<file path="config.mk">
export PLATFORM = ihp-sg13g2
export DESIGN_NAME = pc_call_stack_flat
export DESIGN_NICKNAME = d
export VERILOG_FILES = /design/src/rtl/pc_stack_pkg.sv /design/src/rtl/pc_call_stack_if.sv /design/src/rtl/lifo_stack.sv /design/src/rtl/pc_call_stack.sv /design/src/flat_wrapper.sv
export SDC_FILE = /design/constraint.sdc
export NUM_CORES = 1
export LEC_CHECK = 0
export BUFFER_PORTS_ARGS = -buffer_cell sg13g2_buf_2
export CORE_MARGIN = 35
export CORE_UTILIZATION = 40
export CTS_BUF_LIST = sg13g2_buf_2
export DETAILED_ROUTE_END_ITERATION = 7
export PLACE_DENSITY = 0.69
export SLEW_MARGIN = 20
export SYNTH_ARGS = -nofsm -noshare
export SYNTH_HDL_FRONTEND = slang
export SYNTH_HIERARCHICAL = 1
export SYNTH_SLANG_ARGS = --single-unit
</file>
<file path="constraint.sdc">
create_clock -name clk -period 1.8 [get_ports clk]
set_input_delay 0.18 -clock clk [delete_from_list [all_inputs] [get_ports clk]]
set_output_delay 0.18 -clock clk [all_outputs]
set_load 0.03 [all_outputs]
</file>
<file path="src/rtl/pc_stack_pkg.sv">
// Shared constants and helpers for the sequencer program counter and its return stack.
package pc_stack_pkg;

    localparam int PC_ADDR_W_DEFAULT      = 12;
    localparam int PC_STACK_DEPTH_DEFAULT = 4;

    localparam logic [2:0] CMD_HOLD = 3'd0;
    localparam logic [2:0] CMD_INC  = 3'd1;
    localparam logic [2:0] CMD_LOAD = 3'd2;
    localparam logic [2:0] CMD_CALL = 3'd3;
    localparam logic [2:0] CMD_RET  = 3'd4;

    // Bits needed to hold values 0..v-1.
    function automatic int clog2(input int v);
        int r;
        int x;
        r = 0;
        x = v - 1;
        while (x > 0) begin
            r = r + 1;
            x = x >> 1;
        end
        return r;
    endfunction

endpackage

</file>
<file path="src/rtl/pc_call_stack_if.sv">
// Command/status bundle between the decode unit (master) and the program counter (slave).
interface pc_call_stack_if
    import pc_stack_pkg::*;
#(
    parameter int ADDR_W      = PC_ADDR_W_DEFAULT,
    parameter int STACK_DEPTH = PC_STACK_DEPTH_DEFAULT
) ();
    localparam int LVL_W = clog2(STACK_DEPTH + 1);

    logic              enable;
    logic              load;
    logic [ADDR_W-1:0] load_value;
    logic              call;
    logic [ADDR_W-1:0] call_target;
    logic              ret;
    logic              err_clr;
    logic [ADDR_W-1:0] pc;
    logic [LVL_W-1:0]  stack_level;
    logic              stack_full;
    logic              stack_empty;
    logic              ovf_err;
    logic              unf_err;

    modport master (
        output enable, load, load_value, call, call_target, ret, err_clr,
        input  pc, stack_level, stack_full, stack_empty, ovf_err, unf_err
    );

    modport slave (
        input  enable, load, load_value, call, call_target, ret, err_clr,
        output pc, stack_level, stack_full, stack_empty, ovf_err, unf_err
    );

endinterface

</file>
<file path="src/rtl/lifo_stack.sv">
// Return-address LIFO. With PC_STACK_CIRCULAR_EN defined, a push while full
// overwrites the oldest entry via a circular write pointer.
module lifo_stack
    import pc_stack_pkg::*;
#(
    parameter  int WIDTH = PC_ADDR_W_DEFAULT,
    parameter  int DEPTH = PC_STACK_DEPTH_DEFAULT,
    localparam int LVL_W = clog2(DEPTH + 1),
    localparam int IDX_W = clog2(DEPTH)
) (
    input  logic             clk,
    input  logic             reset,
    input  logic             push,
    input  logic             pop,
    input  logic [WIDTH-1:0] din,
    output logic [WIDTH-1:0] dout,
    output logic [LVL_W-1:0] level,
    output logic             full,
    output logic             empty
);
    localparam logic [LVL_W-1:0] FULL_LVL = LVL_W'(DEPTH);

    logic [WIDTH-1:0] mem [DEPTH];
    logic [LVL_W-1:0] level_q;
    logic [IDX_W-1:0] wr_idx;
    logic [IDX_W-1:0] top_idx;
    logic             do_push;
    logic             do_pop;

    assign full  = (level_q == FULL_LVL);
    assign empty = (level_q == '0);
    assign level = level_q;
    assign do_pop = pop && !empty;

`ifdef PC_STACK_CIRCULAR_EN
    localparam logic [IDX_W-1:0] LAST_IDX = IDX_W'(DEPTH - 1);
    logic [IDX_W-1:0] wptr_q;

    assign do_push = push;
    assign wr_idx  = wptr_q;
    assign top_idx = (wptr_q == '0) ? LAST_IDX : wptr_q - 1'b1;

    always_ff @(posedge clk) begin
        if (reset) begin
            wptr_q <= '0;
        end else if (do_push) begin
            wptr_q <= (wptr_q == LAST_IDX) ? '0 : wptr_q + 1'b1;
        end else if (do_pop) begin
            wptr_q <= top_idx;
        end
    end
`else
    assign do_push = push && !full;
    assign wr_idx  = IDX_W'(level_q);
    assign top_idx = IDX_W'(level_q - 1'b1);
`endif

    assign dout = mem[top_idx];

    always_ff @(posedge clk) begin
        if (reset) begin
            level_q <= '0;
        end else if (do_push && !full) begin
            level_q <= level_q + 1'b1;
        end else if (do_pop) begin
            level_q <= level_q - 1'b1;
        end
    end

    // Contents are don't-care after reset, so storage carries no reset.
    always_ff @(posedge clk) begin
        if (do_push) begin
            mem[wr_idx] <= din;
        end
    end

endmodule

</file>
<file path="src/rtl/pc_call_stack.sv">
// Sequencer program counter with call/return stack and sticky overflow/underflow flags.
// Optional circular stack behaviour is selected by the PC_STACK_CIRCULAR_EN macro.
module pc_call_stack
    import pc_stack_pkg::*;
#(
    parameter int ADDR_W      = PC_ADDR_W_DEFAULT,
    parameter int STACK_DEPTH = PC_STACK_DEPTH_DEFAULT
) (
    input logic             clk,
    input logic             reset,
    pc_call_stack_if.slave  bus
);
    localparam int LVL_W = clog2(STACK_DEPTH + 1);

    logic [2:0]        cmd;
    logic [ADDR_W-1:0] pc_q;
    logic [ADDR_W-1:0] pc_nxt;
    logic [ADDR_W-1:0] pc_inc;
    logic [ADDR_W-1:0] ret_addr;
    logic [LVL_W-1:0]  level;
    logic              full;
    logic              empty;
    logic              push;
    logic              pop;
    logic              ovf_set;
    logic              unf_set;
    logic              ovf_q;
    logic              unf_q;

    assign pc_inc = pc_q + 1'b1;

    always_comb begin
        cmd = CMD_HOLD;
        if (bus.load) begin
            cmd = CMD_LOAD;
        end else if (bus.call) begin
            cmd = CMD_CALL;
        end else if (bus.ret) begin
            cmd = CMD_RET;
        end else if (bus.enable) begin
            cmd = CMD_INC;
        end
    end

`ifdef PC_STACK_CIRCULAR_EN
    assign push    = (cmd == CMD_CALL);
    assign ovf_set = 1'b0;
`else
    assign push    = (cmd == CMD_CALL) && !full;
    assign ovf_set = (cmd == CMD_CALL) && full;
`endif
    assign pop     = (cmd == CMD_RET) && !empty;
    assign unf_set = (cmd == CMD_RET) && empty;

    always_comb begin
        pc_nxt = pc_q;
        case (cmd)
            CMD_LOAD: pc_nxt = bus.load_value;
            CMD_CALL: if (push) pc_nxt = bus.call_target;
            CMD_RET:  if (pop)  pc_nxt = ret_addr;
            CMD_INC:  pc_nxt = pc_inc;
            default:  pc_nxt = pc_q;
        endcase
    end

    lifo_stack #(
        .WIDTH (ADDR_W),
        .DEPTH (STACK_DEPTH)
    ) u_stack (
        .clk   (clk),
        .reset (reset),
        .push  (push),
        .pop   (pop),
        .din   (pc_inc),
        .dout  (ret_addr),
        .level (level),
        .full  (full),
        .empty (empty)
    );

    // A new error in the same cycle as err_clr keeps its flag set.
    always_ff @(posedge clk) begin
        if (reset) begin
            pc_q  <= '0;
            ovf_q <= 1'b0;
            unf_q <= 1'b0;
        end else begin
            pc_q  <= pc_nxt;
            ovf_q <= ovf_set | (ovf_q & ~bus.err_clr);
            unf_q <= unf_set | (unf_q & ~bus.err_clr);
        end
    end

    assign bus.pc          = pc_q;
    assign bus.stack_level = level;
    assign bus.stack_full  = full;
    assign bus.stack_empty = empty;
    assign bus.ovf_err     = ovf_q;
    assign bus.unf_err     = unf_q;

endmodule

</file>
<file path="src/flat_wrapper.sv">
// flat-port wrapper written by rule: the top's interface ports become plain ports
module pc_call_stack_flat import pc_stack_pkg::*;
#(
    parameter int ADDR_W      = PC_ADDR_W_DEFAULT,
    parameter int STACK_DEPTH = PC_STACK_DEPTH_DEFAULT
)
  (clk, reset, bus_enable, bus_load, bus_load_value, bus_call, bus_call_target, bus_ret, bus_err_clr, bus_pc, bus_stack_level, bus_stack_full, bus_stack_empty, bus_ovf_err, bus_unf_err);
  pc_call_stack_if #(.ADDR_W(ADDR_W), .STACK_DEPTH(STACK_DEPTH)) bus_i ();
  input logic clk;
  input logic reset;
  input wire logic [$bits(bus_i.enable)-1:0] bus_enable;
  input wire logic [$bits(bus_i.load)-1:0] bus_load;
  input wire logic [$bits(bus_i.load_value)-1:0] bus_load_value;
  input wire logic [$bits(bus_i.call)-1:0] bus_call;
  input wire logic [$bits(bus_i.call_target)-1:0] bus_call_target;
  input wire logic [$bits(bus_i.ret)-1:0] bus_ret;
  input wire logic [$bits(bus_i.err_clr)-1:0] bus_err_clr;
  output wire logic [$bits(bus_i.pc)-1:0] bus_pc;
  output wire logic [$bits(bus_i.stack_level)-1:0] bus_stack_level;
  output wire logic [$bits(bus_i.stack_full)-1:0] bus_stack_full;
  output wire logic [$bits(bus_i.stack_empty)-1:0] bus_stack_empty;
  output wire logic [$bits(bus_i.ovf_err)-1:0] bus_ovf_err;
  output wire logic [$bits(bus_i.unf_err)-1:0] bus_unf_err;
  assign bus_i.enable = bus_enable;
  assign bus_i.load = bus_load;
  assign bus_i.load_value = bus_load_value;
  assign bus_i.call = bus_call;
  assign bus_i.call_target = bus_call_target;
  assign bus_i.ret = bus_ret;
  assign bus_i.err_clr = bus_err_clr;
  assign bus_pc = bus_i.pc;
  assign bus_stack_level = bus_i.stack_level;
  assign bus_stack_full = bus_i.stack_full;
  assign bus_stack_empty = bus_i.stack_empty;
  assign bus_ovf_err = bus_i.ovf_err;
  assign bus_unf_err = bus_i.unf_err;
  pc_call_stack #(.ADDR_W(ADDR_W), .STACK_DEPTH(STACK_DEPTH)) u_core (.clk(clk), .reset(reset), .bus(bus_i));
endmodule
</file>
# Yosys cells after proc, flatten, opt, wreduce, memory -nomap -nowiden
# Memories as Yosys holds them, arrays and structs flattened.
# Index checks and enable logic that the tools add are counted.
[classes]
addsub = 3
n_mul = 0
div_mod_pow = 0
magnitude_cmp = 0
eq_ne = 7
shift = 0
muxes = 11
n_bitwise = 5
reduce_logical = 13
[op_table]
columns = ["cell", "count"]
rows = [
  ["$pmux 12 s4", 1],
  ["$mux 12", 2],
  ["$mux 3", 5],
  ["$add 12x1->12 const B", 1],
  ["$logic_and 1x1->1", 7],
  ["$eq 3x2->1 const B", 2],
  ["$eq 3x3->1 const B", 2],
  ["$ne 2x2->1 const B", 2],
  ["$reduce_bool 4->1", 1],
  ["$add 3x1->3 const B", 1],
  ["$eq 3x1->1 const B", 1],
  ["$logic_not 3->1", 1],
  ["$mux 1", 3],
  ["$reduce_and 3->1", 1],
  ["$sub 3x1->3 const B", 1],
  ["$and 1x1->1", 2],
  ["$logic_not 1->1", 2],
  ["$or 1x1->1", 2],
  ["$reduce_bool 2->1", 1],
  ["$not 1->1", 1],
]
[word_totals]
reg_bits = 17
latchBits = 0
ramBits = 48
romBits = 0
inputBits = 31
wordCells = 44
mem_count = 1
[memory_table]
columns = ["name", "words", "word_bits", "rd", "rd_clocked_by_memory_dff", "write_ports", "line_no", "source"]
rows = [
  ["u_core.u_stack.mem", 4, 12, 1, 0, 1, "lifo_stack.sv:23", "logic [WIDTH-1:0] mem [DEPTH];"],
]

# Depth between registers and ports, before layout
# Gate-level depths: netlist of the first run.
[logic_depth]
depth_word = 9
mapped_depth = 8

# Hierarchy
# The synthesis of the first run kept the hierarchy.
[by_module_without_submodules]
columns = ["mod", "instances", "cells_each", "area_each_um2"]
rows = [
  ["lifo_stack", 1, 145, 4245.7],
  ["pc_call_stack", 1, 160, 2104.4],
]

# Worst setup path before layout of the first run
# OpenSTA, ideal clock, no wires.
[synth_path]
path_kind = "reg2reg"
from = "register u_core.u_stack.level_q[1], in the netlist u_core/u_stack/level[1]"
to = "memory u_core/u_stack/mem[3][1] in the netlist's numbering"
setup_ns = 0.123
t_arrival_ns = 1.625
required_ns = 1.677
path_slack_ns = 0.053
path_stages_with_launch = 9
period_less_slack_ns = 1.747
cell_sequence = "dfrbpq_1 buf_2 buf_2 nor3_1 nor2b_1 buf_8 nand3_1 buf_4 mux2_1"
[synth_between]
elab_chain_len = 6
[synth_lines]
columns = ["element", "line_no", "source"]
rows = [
  ["start, declared", "lifo_stack.sv:24", "logic [LVL_W-1:0] level_q;"],
  ["start signal, assigned", "lifo_stack.sv:64", "level_q <= level_q + 1'b1;"],
  ["start signal, assigned", "lifo_stack.sv:66", "level_q <= level_q - 1'b1;"],
  ["$eq 3x3->1", "lifo_stack.sv:30", "assign full = (level_q == FULL_LVL);"],
  ["net bus_stack_full", "flat_wrapper.sv:20", "output wire logic [$bits(bus_i.stack_full)-1:0] bus_stack_full;"],
  ["$logic_not 1->1", "pc_call_stack.sv:49", "assign push = (cmd == CMD_CALL) && !full;"],
  ["$logic_and 1x1->1", "pc_call_stack.sv:49", ""],
  ["net u_core.push", "pc_call_stack.sv:23", "logic push;"],
  ["$logic_and 1x1->1", "lifo_stack.sv:53", "assign do_push = push && !full;"],
  ["$mux 1", "lifo_stack.sv:72", "if (do_push) begin"],
  ["$mux 1 (not written as such)", "lifo_stack.sv:73", "mem[wr_idx] <= din;"],
  ["end, declared", "lifo_stack.sv:23", ""],
]
# The timed path passes the listed nets, and every way through them passes these cells.

# Worst setup path in the final report of the first run
[layout_path]
from = "register u_core.u_stack.level_q[2], in the netlist u_core/u_stack/level[2]"
to = "memory u_core/u_stack/mem[0][11] in the netlist's numbering"
[layout_between]
elab_chain_len = 6
[layout_lines]
columns = ["element", "line_no"]
rows = [
  ["$eq 3x3->1", "lifo_stack.sv:30"],
  ["$logic_not 1->1", "pc_call_stack.sv:49"],
  ["$logic_and 1x1->1", "pc_call_stack.sv:49"],
  ["net u_core.push", "pc_call_stack.sv:23"],
  ["$logic_and 1x1->1", "lifo_stack.sv:53"],
  ["$mux 1", "lifo_stack.sv:72"],
  ["$mux 1 (not written as such)", "lifo_stack.sv:73"],
]
# The timed path passes the listed nets, and every way through them passes these cells.

==> results of run 1 <==
what timing repair did:
item,4_1_cts,5_1_grt
hold endpoints to repair,0,1
setup buffers,0,0
hold buffers,0,1
layer usage:
layer | vias to the layer above | wire, µm | GRT usage, %
Metal5 | - | 25 | 0
Metal2 | 1215 | 7196 | 11.39
Metal4 | 2 | 203 | 0
Metal1 | 1408 | - | -
Metal3 | 46 | 6579 | 8.626
power breakdown:
group | internal (W) | total (W) | switching, W
registers | 0.00227 | 0.00237 | 0.0000942
clock network | 0.000208 | 0.000563 | 0.000354
logic | 0.000264 | 0.000484 | 0.000221
final cells by class:
cell class	instances	area, µm²
fill	895	7735
sequential	65	3184
multi-input combinational	212	2874
timing repair buffer	76	660.4
tie	65	471.7
clock buffer	17	154.2
clock inverter	15	81.65
inverter	9	50.80
worst max-delay path: cells and delay by family, from the launching register on:
kind,cells,cell delay (ns)
buffers and inverters,3,0.47
flip-flops,1,0.28
multiplexers,1,0.22
AND/OR/NAND/NOR,3,0.50
per-stage QoR:
stage / cell area, µm² / std cells / hold slack, ns / setup WS [ns]
after floorplan: 6808 / 368 / 0.2387 / 0.05258
after global placement: 7225 / 426 / 0.3089 / 0.2825
after detailed placement: 7225 / 426 / 0.3111 / 0.2944
after CTS: 7461 / 458 / 0.03291 / 0.2408
after global routing: 7477 / 459 / 0.03905 / 0.1056
final: 7477 / 459 / 0.09499 / 0.2174
cells in the mapped netlist, drive strengths merged (8+ instances only):
| master | count | area, µm² |
|---|---|---|
| o21ai | 15 | 136.1 |
| nor2 | 25 | 181.4 |
| mux4 | 12 | 457.2 |
| nand2 | 11 | 79.83 |
| dfrbpq | 65 | 3184 |
| a221oi | 14 | 203.2 |
| mux2 | 48 | 870.9 |
| and2 | 8 | 72.58 |
| nor3 | 11 | 121.6 |
| a21oi | 12 | 108.9 |
| nor2b | 9 | 85.28 |
| buf | 17 | 226.8 |
| a22oi | 8 | 86.79 |
| inv | 9 | 50.80 |
registers in the layout (all words and copies together) (netlist names):
name                  count
u_core/u_stack/level      3
u_core/bus.ovf_err        1
u_core/u_stack/mem       48
u_core/bus.unf_err        1
u_core/bus.pc            12
worst min path at each step:
| stage | from | endpoint | slack, ns | cells after the start |
|---|---|---|---|---|
| after floorplan | reset | u_core/u_stack/level[1] | 0.24 | 1 |
| after global placement | u_core/u_stack/mem[3][3] | u_core/u_stack/mem[3][3] | 0.31 | 1 |
| after detailed placement | u_core/u_stack/mem[3][7] | u_core/u_stack/mem[3][7] | 0.31 | 1 |
| after CTS | reset | u_core/bus.ovf_err | 0.03 | 2 |
| after global routing | bus_err_clr | u_core/bus.ovf_err | 0.04 | 4 |
| final | bus_err_clr | u_core/bus.ovf_err | 0.09 | 4 |
logic make-up after synthesis:
kind of cell,Yosys count
muxes,60
other,2
DFF,65
AOI/OAI and AO/OA,53
buffers and inverters,26
xor gates and xnor gates,12
and+or+nand+nor,87
placed cells by master, fill, tap and decap left out, drive strengths merged, types with 8 or more instances in the layout:
| cell type | Yosys | routed |
|---|---|---|
| mux4 | 12 | 12 |
| inv | 9 | 24 |
| a221oi | 14 | 14 |
| o21ai | 15 | 15 |
| a22oi | 8 | 8 |
| dfrbpq | 65 | 65 |
| nor2 | 25 | 25 |
| and2 | 8 | 8 |
| mux2 | 48 | 48 |
| nor3 | 11 | 11 |
| a21oi | 12 | 12 |
| nor2b | 9 | 9 |
| nand2 | 11 | 11 |
| buf | 17 | 92 |
| tiehi | 2 | 65 |
==> run summary, run 1 <==
Post-layout util = 49.15%
Grt total ovfl = 0
FF-to-FF Start = u_core/u_stack/level[2]
DRC viols = 0
Status = finished, violations left
CP Class = register to register
Syn Inst Count = 305
Initial DRC count = 82
Req. time, crit path = 2.00 ns
Critical Path Sink Type = register
Largest net degree at the start of global routing = 17
TritonCTS clock tree = built
Share of layout cells above drive strength 1 = 16.12%
Predominant post-synthesis flop cell = dfrbpq_1
DR vias = 2671
Arrival time at the worst endpoint = 1.78 ns
Detailed Routing Iterations Pass 1 = 4
Nets = 477
Die height = 196 µm
Distinct cells, synth = 34
Num ports = 50
CTS Buf Count = 17
Post-DP HPWL = 11010 µm
Area share of xor/xnor cells in the synthesized design = 2.743%
Syn Area/Cell = 20.82 µm²
Starting Density = 41.75%
VDD IR max = 8361 µV
Actual slew at the worst max-slew pin = 0.3904 ns
Setup Viol. Count Final = 0
Static Leak = 511.8 nW
Post-Syn Area = 6350 µm²
Post-DRT Antenna Nets = 0
Port Buffers = 49
Relative slew slack = 84.43%
Vias in the first global route = 2930
Simple-Gate Fraction of Synth Area = 12.37%
Ant. Diodes = 0
Worst Reg-to-Reg Cells = 7
H-tree Lvls = 4
Fin Clk Skew = 0.01795 ns
DRT Wirelength = 14010 µm
Die area = 38420 µm²
Final Cycle Share = 87.92%
Critical path cell sequence = inv_1 > nor3_1 > nor2b_1 > buf_1 > nand2_1 > buf_1 > mux2_1
P per Cell Area = 456.7 nW/µm²
Clock-pin slew on the worst setup and hold paths = 0.07 ns
Area Growth Syn to Fin = 17.74%
CP Launch Point = u_core/u_stack/level[2]
Vias/cell = 5.819
Worst Setup EP = u_core/u_stack/mem[0][11]
CP most frequent cell = buf_1
Clock Sink Count = 65
Max capacitance violation total = 0
Fin crit period = 1.583 ns
Core Region = 15210 µm²
Seq/Total Area, Yosys = 50.15%
Unrepaired setup endpoints after global routing = false
CTS root buf = buf_2
Tap cell count = 0
Synthesis-stage register bit count = 65
Yosys warnings = 5
Hold Crit Class = input port to register
Initial antenna violation count = 0
DIE WIDTH = 196 µm
Gr usage total = 4.947%
F_max = 0.6319 GHz
Crit start category = register
Fin. Hold Viols = 0
GP Congestion = 0.5341
Largest family of logic cells by synthesized area = multiplexers
First-pass GRT wire length = 21080 µm
Slew Viols, Final = 0
Complex-gate fraction of the synthesized area = 9.224%
Crit path max fanout = 8
# rows = 32
Failing checks = max-fanout violations
Clock Tree Buf Depth = 2
DR WL/cell = 30.51 µm
Setup_tns = 0 ns
Worst-skew pair later-pin latency = 0.32 ns
Worst path max stage delay = 0.28 ns
Pwr Total = 0.003415 W
Reg-to-reg slack, setup = 0.22 ns
Critical-path top delay cell = dfrbpq_1
Multiplexer share of the synthesized area = 20.92%
Post-CTS sizing = 0
Max-fanout violation count = 1
FF-to-FF End = u_core/u_stack/mem[0][11]
No activity file was read; power rests on OpenSTA's default activity.
==> run 2, diff against run 1 <==
CORE_UTILIZATION = 39   (was 40)
PLACE_DENSITY = 0.67   (was 0.69)
==> run 2 against run 1 <==
- the run still ends with max-fanout violations unresolved
- die area is 1.6% higher
- maximum frequency is 1.5% higher
- clock skew is 0.0072 ns lower
- sequential cell count stayed put
- hold slack worse by 0.040 ns
- critical path type unchanged
- critical endpoint is now u_core/bus.pc[10]
- highest routed layer is now Metal4
==> run summary, run 2 (same netlist as run 1, synthesis figures left out) <==
Clock Sink Count = 65
Critical path cell sequence = inv_1 > nor3_1 > nor2b_1 > nor3_2 > buf_2 > o21ai_1 > a21oi_1
Max reg flops = 48
VDD IR max = 6368 µV
Share of layout cells above drive strength 1 = 16.19%
Biggest register = u_core/u_stack/mem
Num ports = 50
Grt total ovfl = 0
Die height = 197.6 µm
Critical-path top delay cell = dfrbpq_1
Commonest non-fill, non-tap cell in the layout = buf_2
Core Region = 15870 µm²
Initial antenna violation count = 0
Fin crit period = 1.559 ns
Worst Reg-to-Reg Cells = 7
Unrepaired setup endpoints after global routing = false
Crit start category = register
H-tree Lvls = 4
Critical Path Sink Type = register
Worst-skew pair later-pin latency = 0.33 ns
Final Cycle Share = 86.62%
Fillers = 939
Post-DP HPWL = 11090 µm
DIE WIDTH = 197.6 µm
Crit path max fanout = 8
Initial DRC count = 159
Most frequent cells in the layout = buf_2, dfrbpq_1, tiehi
CTS Buf Count = 17
Arrival time at the worst endpoint = 1.76 ns
WP buf/inv = 2
Slew Viols, Final = 0
WP depth = 7
TritonCTS clock tree = built
Tap cell count = 0
DRC viols = 0
Gr usage total = 4.937%
Postcts setup bufs = 0
Max-fanout violation count = 1
Actual slew at the worst max-slew pin = 0.4021 ns
CP Class = register to register
DR vias = 2770
CTS root buf = buf_2
P per Cell Area = 458.1 nW/µm²
Fin. Hold Viols = 0
Worst path max stage delay = 0.28 ns
Nets = 475
Starting Density = 40.02%
Hold Crit Class = input port to register
GP Congestion = 0.5145
Vias in the first global route = 2899
Largest net degree at the start of global routing = 17
Relative slew slack = 83.96%
Clock Tree Buf Depth = 2
Fin Clk Skew = 0.01071 ns
Failing checks = max-fanout violations
Setup Viol. Count Final = 0
Final hold slack = 0.05542 ns
Post-DRT Antenna Nets = 0
Area Growth Syn to Fin = 17.74%
Register area = 3184 µm²
Ant. Diodes = 0
Setup_tns = 0 ns
DR WL/cell = 31.27 µm
F_max = 0.6414 GHz
Status = finished, violations left
Cts-stage hold buffer count = 0
Max capacitance violation total = 0
Req. time, crit path = 2.00 ns
Vias/cell = 6.061
Clock-pin slew on the worst setup and hold paths = 0.07 ns
Post-CTS sizing = 0
Cell family with most CP delay = simple AND/OR/NAND/NOR gates
Port Buffers = 49
Worst hold path depth = 2
Total area of multi-input combinational cells = 2874 µm²
# rows = 33
Pwr Total = 0.003425 W
Die area = 39050 µm²
Static Leak = 557.9 nW
Detailed Routing Iterations Pass 1 = 4
First-pass GRT wire length = 21150 µm
DRT Wirelength = 14290 µm
run 2: cell types whose count changed in the layout (fill, tap and decap cells not counted):
cell	delta
buf_1	-1
buf_2	-1
buf_4	-1
buf_8	+2
dlygate4sd3_1	-1
run 2: worst register-to-register path, stage delays in order (launching register included):
cell      delay [ns]
dfrbpq_1        0.28
inv_1           0.08
nor3_1          0.27
nor2b_1         0.13
nor3_2          0.27
buf_2           0.21
o21ai_1         0.09
a21oi_1         0.09
run 2: through the flow:
step / cells / util, % / area (µm²) / setup slack, ns
5_1_grt: 457 / 47.12 / 7477 / 0.1029
4_1_cts: 457 / 47.12 / 7477 / 0.2851
3_3_place_gp: 425 / 45.64 / 7241 / 0.3451
2_1_floorplan: 368 / - / 6808 / 0.05258
6_report: 457 / 47.12 / 7477 / 0.2408
3_5_place_dp: 425 / 45.64 / 7241 / 0.3208
run 2: final timing paths:
check	from	end	slack, ns
max	u_core/u_stack/level[2]	u_core/bus.pc[10]	0.24
min	reset	u_core/bus.pc[5]	0.06
max reg2reg	u_core/u_stack/level[2]	u_core/bus.pc[10]	0.24
min reg2reg	u_core/u_stack/mem[2][5]	u_core/u_stack/mem[2][5]	0.33
run 2: cell type report:
| cell class | instances | share of cell area, % |
|---|---|---|
| Multi-Input combinational cell | 212 | 38.44 |
| Tie cell | 65 | 6.309 |
| Clock buffer | 17 | 2.063 |
| Inverter | 9 | 0.6794 |
| Sequential cell | 65 | 42.59 |
| Clock inverter | 15 | 1.092 |
| Timing Repair Buffer | 74 | 8.833 |
run 2: per-layer routing:
layer / wire length [µm] / GRT usage [%] / up-vias / share of wire [%]
Metal5: 0 / 0 / - / 0
Metal4: 354 / 0.01115 / 0 / 2.5
Metal3: 6601 / 8.210 / 62 / 46
Metal2: 7336 / 11.89 / 1310 / 51
Metal1: - / - / 1398 / -
run 2: power breakdown:
group          switching [W]  internal [W]  total, W
Clock               0.000361      0.000208  0.000570
Sequential         0.0000996       0.00227   0.00237
Combinational       0.000218      0.000265  0.000483
